--- src/rtl/saa1099_pkg.sv ---
// Shared types for the SAA1099 write-port scheduler.
// Op bundle, scheduler states and well-known register numbers.
package saa1099_pkg;

  localparam logic [4:0] REG_ENV0 = 5'h18;
  localparam logic [4:0] REG_ENV1 = 5'h19;
  localparam logic [4:0] REG_CTRL = 5'h1C;

  typedef struct packed {
    logic       addr_only;
    logic [4:0] rsel;
    logic [7:0] data;
  } saa_op_t;

  typedef enum logic [2:0] {
    IDLE,
    ADDR_SETUP,
    ADDR_STROBE,
    ADDR_HOLD,
    DATA_SETUP,
    DATA_STROBE,
    DATA_HOLD
  } state_e;

endpackage

--- src/rtl/saa1099_op_fifo.sv ---
// Sequencer op queue for the SAA1099 scheduler.
// Registered level/full; flush beats push; sticky overflow.
module saa1099_op_fifo
  import saa1099_pkg::*;
#(
  parameter int DEPTH = 16,
  localparam int LW = $clog2(DEPTH + 1)
) (
  input  logic          clk,
  input  logic          reset,
  input  logic          push,
  input  logic          pop,
  input  logic          flush,
  input  saa_op_t       din,
  output saa_op_t       dout,
  output logic          empty,
  output logic          full,
  output logic          overflow,
  output logic [LW-1:0] level
);

  localparam int AW = $clog2(DEPTH);

  saa_op_t       mem_q [DEPTH];
  logic [AW-1:0] wr_q, rd_q;
  logic [LW-1:0] level_q, level_d;
  logic          full_q, ovf_q;
  logic          do_push, do_pop;

  assign empty   = (level_q == '0);
  assign do_pop  = pop && !empty;
  // A pop in the same cycle frees the slot the push needs.
  assign do_push = push && (!full_q || do_pop);

  always_comb begin
    level_d = level_q;
    if (do_push && !do_pop)
      level_d = level_q + 1'b1;
    else if (!do_push && do_pop)
      level_d = level_q - 1'b1;
  end

  always_ff @(posedge clk) begin
    if (reset) begin
      wr_q    <= '0;
      rd_q    <= '0;
      level_q <= '0;
      full_q  <= 1'b0;
      ovf_q   <= 1'b0;
    end else if (flush) begin
      wr_q    <= '0;
      rd_q    <= '0;
      level_q <= '0;
      full_q  <= 1'b0;
    end else begin
      if (do_push) wr_q <= wr_q + 1'b1;
      if (do_pop)  rd_q <= rd_q + 1'b1;
      level_q <= level_d;
      full_q  <= (level_d == LW'(DEPTH));
      if (push && !do_push) ovf_q <= 1'b1;
    end
  end

  always_ff @(posedge clk) begin
    if (do_push && !flush && !reset)
      mem_q[wr_q] <= din;
  end

  assign dout     = mem_q[rd_q];
  assign full     = full_q;
  assign overflow = ovf_q;
  assign level    = level_q;

endmodule

--- src/rtl/saa1099_bus_sched.sv ---
// SAA1099 write-port scheduler: CPU vs sequencer round-robin,
// address/data phase sequencing with last-address caching.
module saa1099_bus_sched
  import saa1099_pkg::*;
#(
  parameter int FIFO_DEPTH = 16,
  parameter int STROBE_LEN = 2,
  parameter int ADDR_CACHE = 1,
  localparam int LW = $clog2(FIFO_DEPTH + 1)
) (
  input  logic          clk_sys,
  input  logic          reset,
  input  logic          cpu_req,
  input  logic [4:0]    cpu_reg,
  input  logic [7:0]    cpu_data,
  input  logic          cpu_addr_only,
  output logic          cpu_ack,
  input  logic          seq_wr,
  input  logic [4:0]    seq_reg,
  input  logic [7:0]    seq_data,
  input  logic          seq_addr_only,
  input  logic          seq_flush,
  output logic          seq_full,
  output logic [LW-1:0] seq_level,
  output logic          seq_overflow,
  output logic          busy,
  output logic          saa_cs_n,
  output logic          saa_a0,
  output logic          saa_wr_n,
  output logic [7:0]    saa_din
);

  localparam int CW = $clog2(STROBE_LEN + 1);

  state_e        state_q, state_d;
  logic [CW-1:0] cnt_q, cnt_d;
  saa_op_t       op_q, op_d, fifo_dout;
  logic          cache_v_q, cache_v_d;
  logic [4:0]    cache_reg_q, cache_reg_d;
  logic          pref_cpu_q, pref_cpu_d;
  logic          cs_n_q, cs_n_d, wr_n_q, wr_n_d;
  logic          a0_q, a0_d;
  logic [7:0]    din_q, din_d;
  logic          fifo_empty, grant_cpu, grant_fifo;

  saa1099_op_fifo #(.DEPTH(FIFO_DEPTH)) u_fifo (
    .clk      (clk_sys),
    .reset    (reset),
    .push     (seq_wr),
    .pop      (grant_fifo),
    .flush    (seq_flush),
    .din      ({seq_addr_only, seq_reg, seq_data}),
    .dout     (fifo_dout),
    .empty    (fifo_empty),
    .full     (seq_full),
    .overflow (seq_overflow),
    .level    (seq_level)
  );

  always_comb begin
    state_d     = state_q;
    cnt_d       = cnt_q;
    op_d        = op_q;
    cache_v_d   = cache_v_q;
    cache_reg_d = cache_reg_q;
    pref_cpu_d  = pref_cpu_q;
    grant_cpu   = 1'b0;
    grant_fifo  = 1'b0;
    unique case (state_q)
      IDLE: begin
        if (cpu_req && (fifo_empty || pref_cpu_q))
          grant_cpu = 1'b1;
        else if (!fifo_empty)
          grant_fifo = 1'b1;
        if (grant_cpu || grant_fifo) begin
          op_d = grant_cpu ? {cpu_addr_only, cpu_reg, cpu_data}
                           : fifo_dout;
          pref_cpu_d = grant_fifo;
          // Address-only ops always strobe: they clock the envelope.
          if ((ADDR_CACHE != 0) && cache_v_q &&
              (op_d.rsel == cache_reg_q) && !op_d.addr_only)
            state_d = DATA_SETUP;
          else
            state_d = ADDR_SETUP;
        end
      end
      ADDR_SETUP: begin
        state_d = ADDR_STROBE;
        cnt_d   = '0;
      end
      ADDR_STROBE: begin
        if (cnt_q == CW'(STROBE_LEN - 1))
          state_d = ADDR_HOLD;
        else
          cnt_d = cnt_q + 1'b1;
      end
      ADDR_HOLD: begin
        cache_v_d   = 1'b1;
        cache_reg_d = op_q.rsel;
        state_d     = op_q.addr_only ? IDLE : DATA_SETUP;
      end
      DATA_SETUP: begin
        state_d = DATA_STROBE;
        cnt_d   = '0;
      end
      DATA_STROBE: begin
        if (cnt_q == CW'(STROBE_LEN - 1))
          state_d = DATA_HOLD;
        else
          cnt_d = cnt_q + 1'b1;
      end
      DATA_HOLD: state_d = IDLE;
      default:   state_d = IDLE;
    endcase

    // Bus pins are registered from the state being entered.
    cs_n_d = (state_d == IDLE);
    wr_n_d = !((state_d == ADDR_STROBE) || (state_d == DATA_STROBE));
    a0_d   = a0_q;
    din_d  = din_q;
    if (state_d == ADDR_SETUP) begin
      a0_d  = 1'b1;
      din_d = {3'b000, op_d.rsel};
    end else if (state_d == DATA_SETUP) begin
      a0_d  = 1'b0;
      din_d = op_d.data;
    end
  end

  always_ff @(posedge clk_sys) begin
    if (reset) begin
      state_q     <= IDLE;
      cnt_q       <= '0;
      op_q        <= '0;
      cache_v_q   <= 1'b0;
      cache_reg_q <= '0;
      pref_cpu_q  <= 1'b1;
      cs_n_q      <= 1'b1;
      wr_n_q      <= 1'b1;
      a0_q        <= 1'b0;
      din_q       <= '0;
    end else begin
      state_q     <= state_d;
      cnt_q       <= cnt_d;
      op_q        <= op_d;
      cache_v_q   <= cache_v_d;
      cache_reg_q <= cache_reg_d;
      pref_cpu_q  <= pref_cpu_d;
      cs_n_q      <= cs_n_d;
      wr_n_q      <= wr_n_d;
      a0_q        <= a0_d;
      din_q       <= din_d;
    end
  end

  assign cpu_ack  = grant_cpu && !reset;
  assign busy     = (state_q != IDLE);
  assign saa_cs_n = cs_n_q;
  assign saa_wr_n = wr_n_q;
  assign saa_a0   = a0_q;
  assign saa_din  = din_q;

endmodule
--- config.mk ---
export PLATFORM = ihp-sg13g2
export DESIGN_NAME = saa1099_bus_sched
export DESIGN_NICKNAME = d
export VERILOG_FILES = /design/src/rtl/saa1099_pkg.sv /design/src/rtl/saa1099_op_fifo.sv /design/src/rtl/saa1099_bus_sched.sv
export SDC_FILE = /design/constraint.sdc
export NUM_CORES = 1
export LEC_CHECK = 0
export BUFFER_PORTS_ARGS = -buffer_cell sg13g2_buf_4
export CAP_MARGIN = 10
export CORE_ASPECT_RATIO = 0.5
export CORE_UTILIZATION = 65
export DETAILED_ROUTE_END_ITERATION = 10
export GPL_TIMING_DRIVEN = 1
export PLACE_DENSITY = 0.95
export SLEW_MARGIN = 20
export SYNTH_ARGS = -nofsm -noshare
export SYNTH_HDL_FRONTEND = slang
export SYNTH_HIERARCHICAL = 1
export SYNTH_SLANG_ARGS = --single-unit
--- constraint.sdc ---
create_clock -name clk_sys -period 5.35 [get_ports clk_sys]
set_input_delay 0.8025 -clock clk_sys [delete_from_list [all_inputs] [get_ports clk_sys]]
set_output_delay 0.8025 -clock clk_sys [all_outputs]
set_load 0.02 [all_outputs]
==> results of run 1 <==
==> worst max-delay path, cell delays in order, from the launching register on <==
cell and delay (ps):
dfrbpq_1 260, or3_1 170, nor2_1 140, o21ai_1 390, inv_1 130, nor3_1 330
inv_1 100, a21oi_2 230, o21ai_1 330, nor2_2 280, buf_1 260, buf_1 230
mux2_1 210
==> worst min-delay path by stage <==
stage | endpoint | cells after the start
after global placement | cnt_q[1] | 2
after global routing | cache_reg_q[0] | 2
after CTS | cache_reg_q[0] | 2
after detailed placement | cache_reg_q[1] | 2
after floorplan | cnt_q[1] | 2
final | cache_reg_q[0] | 2
==> registers in the layout (all words and copies together), names as in the netlist, named ones only <==
signal and cells:
saa_a0 1, cache_v_q 1, u_fifo/overflow 1, saa_din 8
u_fifo/mem_q 224, u_fifo/rd_q 4, u_fifo/full 1, saa_cs_n 1
saa_wr_n 1, state_q 3, u_fifo/level 5, op_q 14
cache_reg_q 5, u_fifo/wr_q 4, pref_cpu_q 1, cnt_q 2
==> logic make-up after synthesis <==
family,count (synthesis),share of synthesized area (%)
compound gates,73,3.01
xor+xnor,11,0.654
buf+inv,116,5.05
flops,280,56.2
mux,319,29.5
other cells,2,0.0595
simple gates,152,5.54
==> power groups by stage <==
stage	clock network [mW]	logic, mW	registers [mW]
floorplan	0	0.197	2.99
global placement	0	0.276	2.99
detailed placement	0	0.285	2.99
CTS	1.84	0.298	2.97
global route	1.91	0.335	2.98
finish	1.85	0.312	2.97
==> synth_stat cells, types with 6 or more instances <==
cell      number  area (sq um)
nand2b_1       9          81.6
buf_8         13           307
and2_1        10          90.7
buf_1         44           319
nor2b_1        6          54.4
nor3_1        11          99.8
a21oi_1       35           318
o21ai_1       20           181
inv_1         23           125
dfrbpq_1     280         13700
mux2_1       241          4370
nor2_2        14           152
buf_2         19           172
nor2_1        43           312
nand2_1       27           196
xor2_1         7           102
buf_4         15           218
mux2_2         8           160
mux4_1        70          2670
nand3_1        7          63.5
==> area by class of cell <==
| type | count | area [sq um] |
|---|---|---|
| inverters | 23 | 125 |
| repair buffers | 136 | 1360 |
| multi-input cells | 555 | 9450 |
| fillers | 1042 | 7480 |
| flip-flops and latches | 280 | 13700 |
| clock buffers | 49 | 2030 |
| tie cells | 280 | 2030 |
==> layer usage <==
layer,wire [um],track usage [%]
Metal5,142,0
Metal4,3460,1.02
Metal3,21900,19.3
Metal2,26700,32.9
==> impl_metrics.tcl, run 1 <==
set metrics [dict create \
    area_delta_synth_final_pct 17.6 \
    grt_max_degree 9 \
    slew_viol_final 0 \
    drc 0 \
    die_w_um 309 \
    post-route-period-util_pct 59.8 \
    status "complete, no violations" \
    post-route-util_pct 79.3 \
    io_pins 53 \
    synth-seq-cells 280 \
    total_power_mw 5.13 \
    fin_tns_setup_ps 0 \
    numCtsBuffers 44 \
    rsz0062_at_grt "no" \
    r2r_end "u_fifo/mem_q[5][3]" \
    timing.hold.ws_ps 306 \
    cts_sinks 280 \
    reg2reg_depth 12 \
    startpoint_type "flop" \
    ir_drop_mv 2.56 \
    crit_start "u_fifo/level[4]" \
    first_pass_iters 4 \
    ant_nets 0 \
    clk_pin_slew_ps 30 \
    cp-endpoint "u_fifo/mem_q[5][3]" \
    routed_wl_um 52100 \
    seq_power_share_pct 57.9 \
    period_needed_ps 3200 \
    hold_violations 0 \
    row_count 35 \
    p_sw_share_pct 16.5 \
    setup_violations 0 \
    r2r-start "u_fifo/level[4]" \
    syn_area_sq_um 24400 \
    dp.cells 1274 \
    required_ps 5530 \
    drv_fanout 0 \
    grt_pass1_wl_um 78200 \
    dieArea_sq_um 53200 \
    core_sq_um 36200 \
    worstSkewPairLatency_ps 300 \
    layout_common_cells "280 x dfrbpq_1, 280 x tiehi, 241 x mux2_1" \
    dr.first_iter.drc_count 698 \
    wl_per_cell_um 39.4 \
    maxCapViolations 0 \
    dp_slack_ps 2220 \
    htreeDepth 3 \
    cp.arrival_ps 3380 \
    hold_path.startpoint "op_q[8]" \
    synth_flop_cell "dfrbpq_1" \
    crit_type "flop to flop" \
    post_drt_via_cell_ratio 6.99 \
    cts_setup_buffers 0 \
    num-nets-final 1353 \
    vias 9252 \
    slew_headroom_pct 79.5 \
    fin_ws_ps 2150 \
    yosysWarnings 4 \
    hp-class "flop to flop" \
    clockPowerShare_pct 36.0 \
    powerDensity_nw_per_um2 179 \
    drive_above_1_share_pct 10.2 \
    die_h_um 172 \
    end_kind "flop" \
    ctsHoldBuffers 0 \
    fin_area_sq_um 28700 \
    num_antenna_cells 0 \
    avgSynthCellArea_sq_um 25.6 \
    cts_resized 0 \
    netlist_instances 953 \
    p_sw_mw 0.849 \
    portBuffers 52 \
    cts_tree "built" \
    cts_root_buffer "buf_8" \
    grt_pass1_vias 9451 \
    crit_fanout 8 \
    final_cells 1323 \
    initial_core_util_pct 67.4 \
    placed_area_sq_um 26700 \
    total_leakage_power_nw 726 \
    hpwl_um 32400 \
    ff2ff_setup_slack_ps 2150 \
    ys_seq_area_share_pct 56.2 \
    internal-power_mw 4.28 \
    power.share.combinational_pct 6.1 \
    timing.fmax_mhz 313 \
    skew_ps 6.85 \
    grtUsageTotal_pct 12.9 \
    routabilityCongestion 0.467 \
    overflow 0 \
    tightest_slew_ps 513 \
    tapCellCount 0 \
    synth.distinct_cells 39 \
    antenna_found_initial 0 \
    ctsLongestPathBuffers 3 \
]
No activity file was read; power rests on OpenSTA's default activity.
==> run 2: changes to the inputs <==
--- a/config.mk
+++ b/config.mk
@@ -8,10 +8,10 @@
 export BUFFER_PORTS_ARGS = -buffer_cell sg13g2_buf_4
 export CAP_MARGIN = 10
 export CORE_ASPECT_RATIO = 0.5
-export CORE_UTILIZATION = 65
+export CORE_UTILIZATION = 61
 export DETAILED_ROUTE_END_ITERATION = 10
 export GPL_TIMING_DRIVEN = 1
-export PLACE_DENSITY = 0.95
+export PLACE_DENSITY = 0.91
 export SLEW_MARGIN = 20
 export SYNTH_ARGS = -nofsm -noshare
 export SYNTH_HDL_FRONTEND = slang
==> constraint.sdc (replaced) <==
create_clock -name clk_sys -period 3.1 [get_ports clk_sys]
set_input_delay 0.465 -clock clk_sys [delete_from_list [all_inputs] [get_ports clk_sys]]
set_output_delay 0.465 -clock clk_sys [all_outputs]
set_load 0.02 [all_outputs]
==> run 2 against run 1 <==
  * Non-clock buffer count up 7
  * Largest power group unchanged
  * Power grew 77%
  * Critical endpoint is now saa_din[2]
  * Fmax is 13% higher
  * Sequential cell count unchanged
==> impl_metrics.tcl, run 2 (synthesis results as in run 1) <==
set metrics [dict create \
    fin_tns_setup_ps 0 \
    timing.hold.ws_ps 292 \
    drc 0 \
    grt_pass1_vias 9231 \
    post_drt_via_cell_ratio 6.77 \
    ff2ff_setup_slack_ps 280 \
    final_cells 1330 \
    end_kind "flop" \
    portBuffers 52 \
    numCtsBuffers 44 \
    period_needed_ps 2820 \
    startpoint_type "flop" \
    ctsLongestPathBuffers 3 \
    grt_pass1_wl_um 75100 \
    ir_drop_mv 3.80 \
    wl_per_cell_um 38.0 \
    antenna_found_initial 0 \
    r2r_end "saa_din[2]" \
    tightest_slew_ps 554 \
    skew_ps 6.77 \
    die_w_um 318 \
    area_delta_synth_final_pct 19.0 \
    row_count 37 \
    cts_resized 0 \
    ctsHoldBuffers 0 \
    cts_tree "built" \
    timing.fmax_mhz 354 \
    total_leakage_power_nw 909 \
    placed_area_sq_um 26800 \
    drv_fanout 0 \
    hp-class "flop to flop" \
    hpwl_um 32400 \
    post-route-period-util_pct 91.1 \
    first_pass_iters 5 \
    num-nets-final 1360 \
    ant_nets 0 \
    layout_common_cells "280 x dfrbpq_1, 280 x tiehi, 241 x mux2_1" \
    cp.arrival_ps 2940 \
    hold_violations 0 \
    tapCellCount 0 \
    rsz0062_at_grt "no" \
    largest_reg_flops 224 \
    powerDensity_nw_per_um2 313 \
    crit_type "flop to flop" \
    dr.first_iter.drc_count 797 \
    grtUsageTotal_pct 11.7 \
    drive_above_1_share_pct 11.3 \
    regMostFlops "u_fifo/mem_q" \
    dp.cells 1281 \
    worstSkewPairLatency_ps 260 \
    htreeDepth 3 \
    slew_viol_final 0 \
    required_ps 3220 \
    setup_violations 0 \
    core_sq_um 39500 \
    slew_headroom_pct 77.9 \
    dieArea_sq_um 56100 \
    die_h_um 176 \
    cts_setup_buffers 0 \
    routabilityCongestion 0.468 \
    cts_sinks 280 \
    clk_pin_slew_ps 30 \
    reg2reg_depth 13 \
    overflow 0 \
    io_pins 53 \
    cts_root_buffer "buf_16" \
    vias 9002 \
    total_power_mw 9.09 \
    initial_core_util_pct 61.8 \
    grt_max_degree 9 \
    status "complete, no violations" \
    maxCapViolations 0 \
    cp-endpoint "saa_din[2]" \
    routed_wl_um 50500 \
    crit_fanout 8 \
    num_antenna_cells 0 \
    fin_area_sq_um 29000 \
]
[run 2: changes by cell type in the layout (fill, tap and decap cells not counted)]
| cell | before | now |
|---|---|---|
| buf_4 | 52 | 54 |
| buf_8 | 9 | 3 |
| buf_1 | 84 | 76 |
| buf_16 | 40 | 49 |
| buf_2 | 0 | 10 |
[run 2: worst min path at each step]
stage | startpoint | end | cells after the start
after floorplan | cnt_q[1] | cnt_q[1] | 2
after global placement | cnt_q[1] | cnt_q[1] | 2
after detailed placement | cnt_q[1] | cnt_q[1] | 2
after CTS | cnt_q[1] | cnt_q[1] | 2
after global routing | cnt_q[1] | cnt_q[1] | 2
final | cnt_q[1] | cnt_q[1] | 2
[run 2: critical path, cell delays in order, from the launching register on]
cell and delay (ps):
dfrbpq_1 230, buf_2 200, buf_1 290, mux4_1 210, mux4_1 290, xor2_1 150
nand2_1 90, o21ai_1 120, nor4_1 240, a22oi_1 280, buf_1 180, buf_1 160
nand2b_1 130, a21oi_1 90
[run 2: where the power goes]
| part | internal [mW] | switching (mW) |
|---|---|---|
| combinational | 0.237 | 0.289 |
| clock | 2.30 | 1.13 |
| sequential | 5.08 | 0.0592 |
[run 2: metrics by stage]
stage / utilization [%] / worst slack (ps)
finish: 73.6 / 277
global route: 73.6 / 96.4
CTS: 73.6 / 292
detailed placement: 67.9 / 456
global placement: 67.9 / 611
floorplan: - / 879
[run 2: cell type report]
type | instances | area [sq um]
Multi-Input combinational cell | 555 | 9450
Fill cell | 1318 | 10400
Tie cell | 280 | 2030
Inverter | 23 | 125
Timing Repair Buffer | 143 | 1500
Clock buffer | 49 | 2220
Sequential cell | 280 | 13700
[run 2: layer usage]
metal	global-route usage [%]	routed length [um]
Metal5	0	69
Metal4	0.531	2590
Metal3	17.9	21700
Metal2	29.7	26200
==> run 3: changes to the inputs <==
--- a/config.mk
+++ b/config.mk
@@ -11,7 +11,7 @@
 export CORE_UTILIZATION = 61
 export DETAILED_ROUTE_END_ITERATION = 10
 export GPL_TIMING_DRIVEN = 1
-export PLACE_DENSITY = 0.91
+export PLACE_DENSITY = 0.85
 export SLEW_MARGIN = 20
 export SYNTH_ARGS = -nofsm -noshare
 export SYNTH_HDL_FRONTEND = slang
==> run 3 against run 2 <==
  * Clock skew grew 0.55 ps
  * Final area is essentially flat
  * Global-route usage shrank 1.0 points
  * Worst hold slack lost 1.2 ps
  * Power shrank 0.68%
  * Critical endpoint is now saa_din[0]
  * Highest routed layer unchanged
==> impl_metrics.tcl, run 3 (synthesis results as in run 1) <==
set metrics [dict create \
    seq_power_share_pct 56.8 \
    cp.arrival_ps 2730 \
    hold_violations 0 \
    cts_setup_buffers 0 \
    ctsLongestPathBuffers 3 \
    die_h_um 176 \
    whs_endpoint "u_fifo/overflow" \
    worstSkewPairLatency_ps 260 \
    routabilityCongestion 0.502 \
    crit_type "flop to flop" \
    p_sw_share_pct 15.7 \
    power.share.combinational_pct 5.6 \
    hpwl_um 33000 \
    setup_violations 0 \
    grt_pass1_vias 8903 \
    routed_wl_um 45000 \
    cts_root_buffer "buf_16" \
    worstHoldPathCells 2 \
    ir_drop_mv 6.37 \
    row_count 37 \
    r2r_end "saa_din[0]" \
    post_drt_via_cell_ratio 6.23 \
    drc 0 \
    p_sw_mw 1.42 \
    fin_area_sq_um 29100 \
    multi_input_area_sq_um 9450 \
    antenna_found_initial 0 \
    regMostFlops "u_fifo/mem_q" \
    powerDensity_nw_per_um2 311 \
    core_sq_um 39500 \
    fin_ws_ps 484 \
    slew_viol_final 0 \
    wl_per_cell_um 33.8 \
    fill_cells 1444 \
    overflow 0 \
    clk_pin_slew_ps 20 \
    fin_tns_setup_ps 0 \
    startpoint_type "flop" \
    tightest_slew_ps 561 \
    largest_reg_flops 224 \
    end_kind "flop" \
    path_cells "buf_1, buf_1, buf_2, mux4_1, mux4_1, nor2_1, a22oi_1, nor4_2, a22oi_1, buf_1, nand2b_1, a221oi_1" \
    final_cells 1329 \
    rsz0062_at_grt "no" \
    area_delta_synth_final_pct 19.0 \
    initial_core_util_pct 61.8 \
    status "complete, no violations" \
    skew_ps 7.32 \
    dieArea_sq_um 56100 \
    tapCellCount 0 \
    cp_top_family "buffers and inverters" \
    dp_slack_ps 502 \
    die_w_um 318 \
    vias 8282 \
    first_pass_iters 4 \
    placed_area_sq_um 26800 \
    reg2reg_depth 12 \
    total_leakage_power_nw 881 \
    htreeDepth 3 \
    drv_fanout 0 \
    timing.hold.ws_ps 291 \
    num_antenna_cells 0 \
    timing.fmax_mhz 382 \
    numCtsBuffers 44 \
    critical-path-max-stage-delay_ps 280 \
    critPathBufInv 4 \
    grt_max_degree 9 \
    dr.first_iter.drc_count 499 \
    dp.cells 1280 \
    hp-class "flop to flop" \
    internal-power_mw 7.61 \
    drive_above_1_share_pct 11.1 \
    io_pins 53 \
    portBuffers 52 \
    cp_slowest_cell "buf_1" \
    total_power_mw 9.03 \
    post-route-period-util_pct 84.4 \
    required_ps 3220 \
    crit_top_cell "buf_1" \
    ff2ff_setup_slack_ps 480 \
    grtUsageTotal_pct 10.6 \
    cts_tree "built" \
    slew_headroom_pct 77.6 \
    clockPowerShare_pct 37.6 \
    cts_sinks 280 \
    num-nets-final 1359 \
    layout_common_cells "280 x dfrbpq_1, 280 x tiehi, 241 x mux2_1" \
    hold_path.startpoint "u_fifo/overflow" \
    cts_resized 0 \
    crit_fanout 8 \
    grt_pass1_wl_um 68800 \
    post-route-util_pct 73.6 \
    maxCapViolations 0 \
    ant_nets 0 \
    ctsHoldBuffers 0 \
    period_needed_ps 2620 \
    seq_area_sq_um 13700 \
]
## run 3: per-layer routing
metal   GRT usage (%)  routed length (um)  up-vias
Metal4          0.258                1680        2
Metal2           26.4               23200     3838
Metal3           16.9               20100      251
Metal1              -                   -     4191
Metal5              0                  10        -
## run 3: worst max path at each step
stage / slack (ps) / startpoint / end / cells past startpoint
CTS: 490 / flop / saa_din[0] / 12
global placement: 610 / flop / saa_din[0] / 10
floorplan: 880 / u_fifo/level[3] / u_fifo/mem_q[1][3] / 15
global route: 320 / flop / saa_din[0] / 12
detailed placement: 500 / flop / saa_din[0] / 12
finish: 480 / flop / saa_din[0] / 12
## run 3: cell type report
cell class	instances	share of cell area (%)
inverters	23	0.431
flip-flops and latches	280	47.2
clock buffers	49	7.65
tie cells	280	6.99
multi-input cells	555	32.5
repair buffers	142	5.20
## run 3: power groups by stage
| stage | Clock, mW | Sequential (mW) | Combinational, mW |
|---|---|---|---|
| 2_1_floorplan | 0 | 5.16 | 0.340 |
| 3_3_place_gp | 0 | 5.16 | 0.476 |
| 3_5_place_dp | 0 | 5.17 | 0.484 |
| 4_1_cts | 3.40 | 5.13 | 0.492 |
| 5_1_grt | 3.53 | 5.14 | 0.549 |
| 6_report | 3.40 | 5.13 | 0.502 |
## run 3: worst reg2reg max path: cells and delay by family (launching register included)
kind            cells  stage delay, ps
buf+inv             4             970
compound gates      3             450
mux                 2             410
simple gates        3             410
flops               1             250
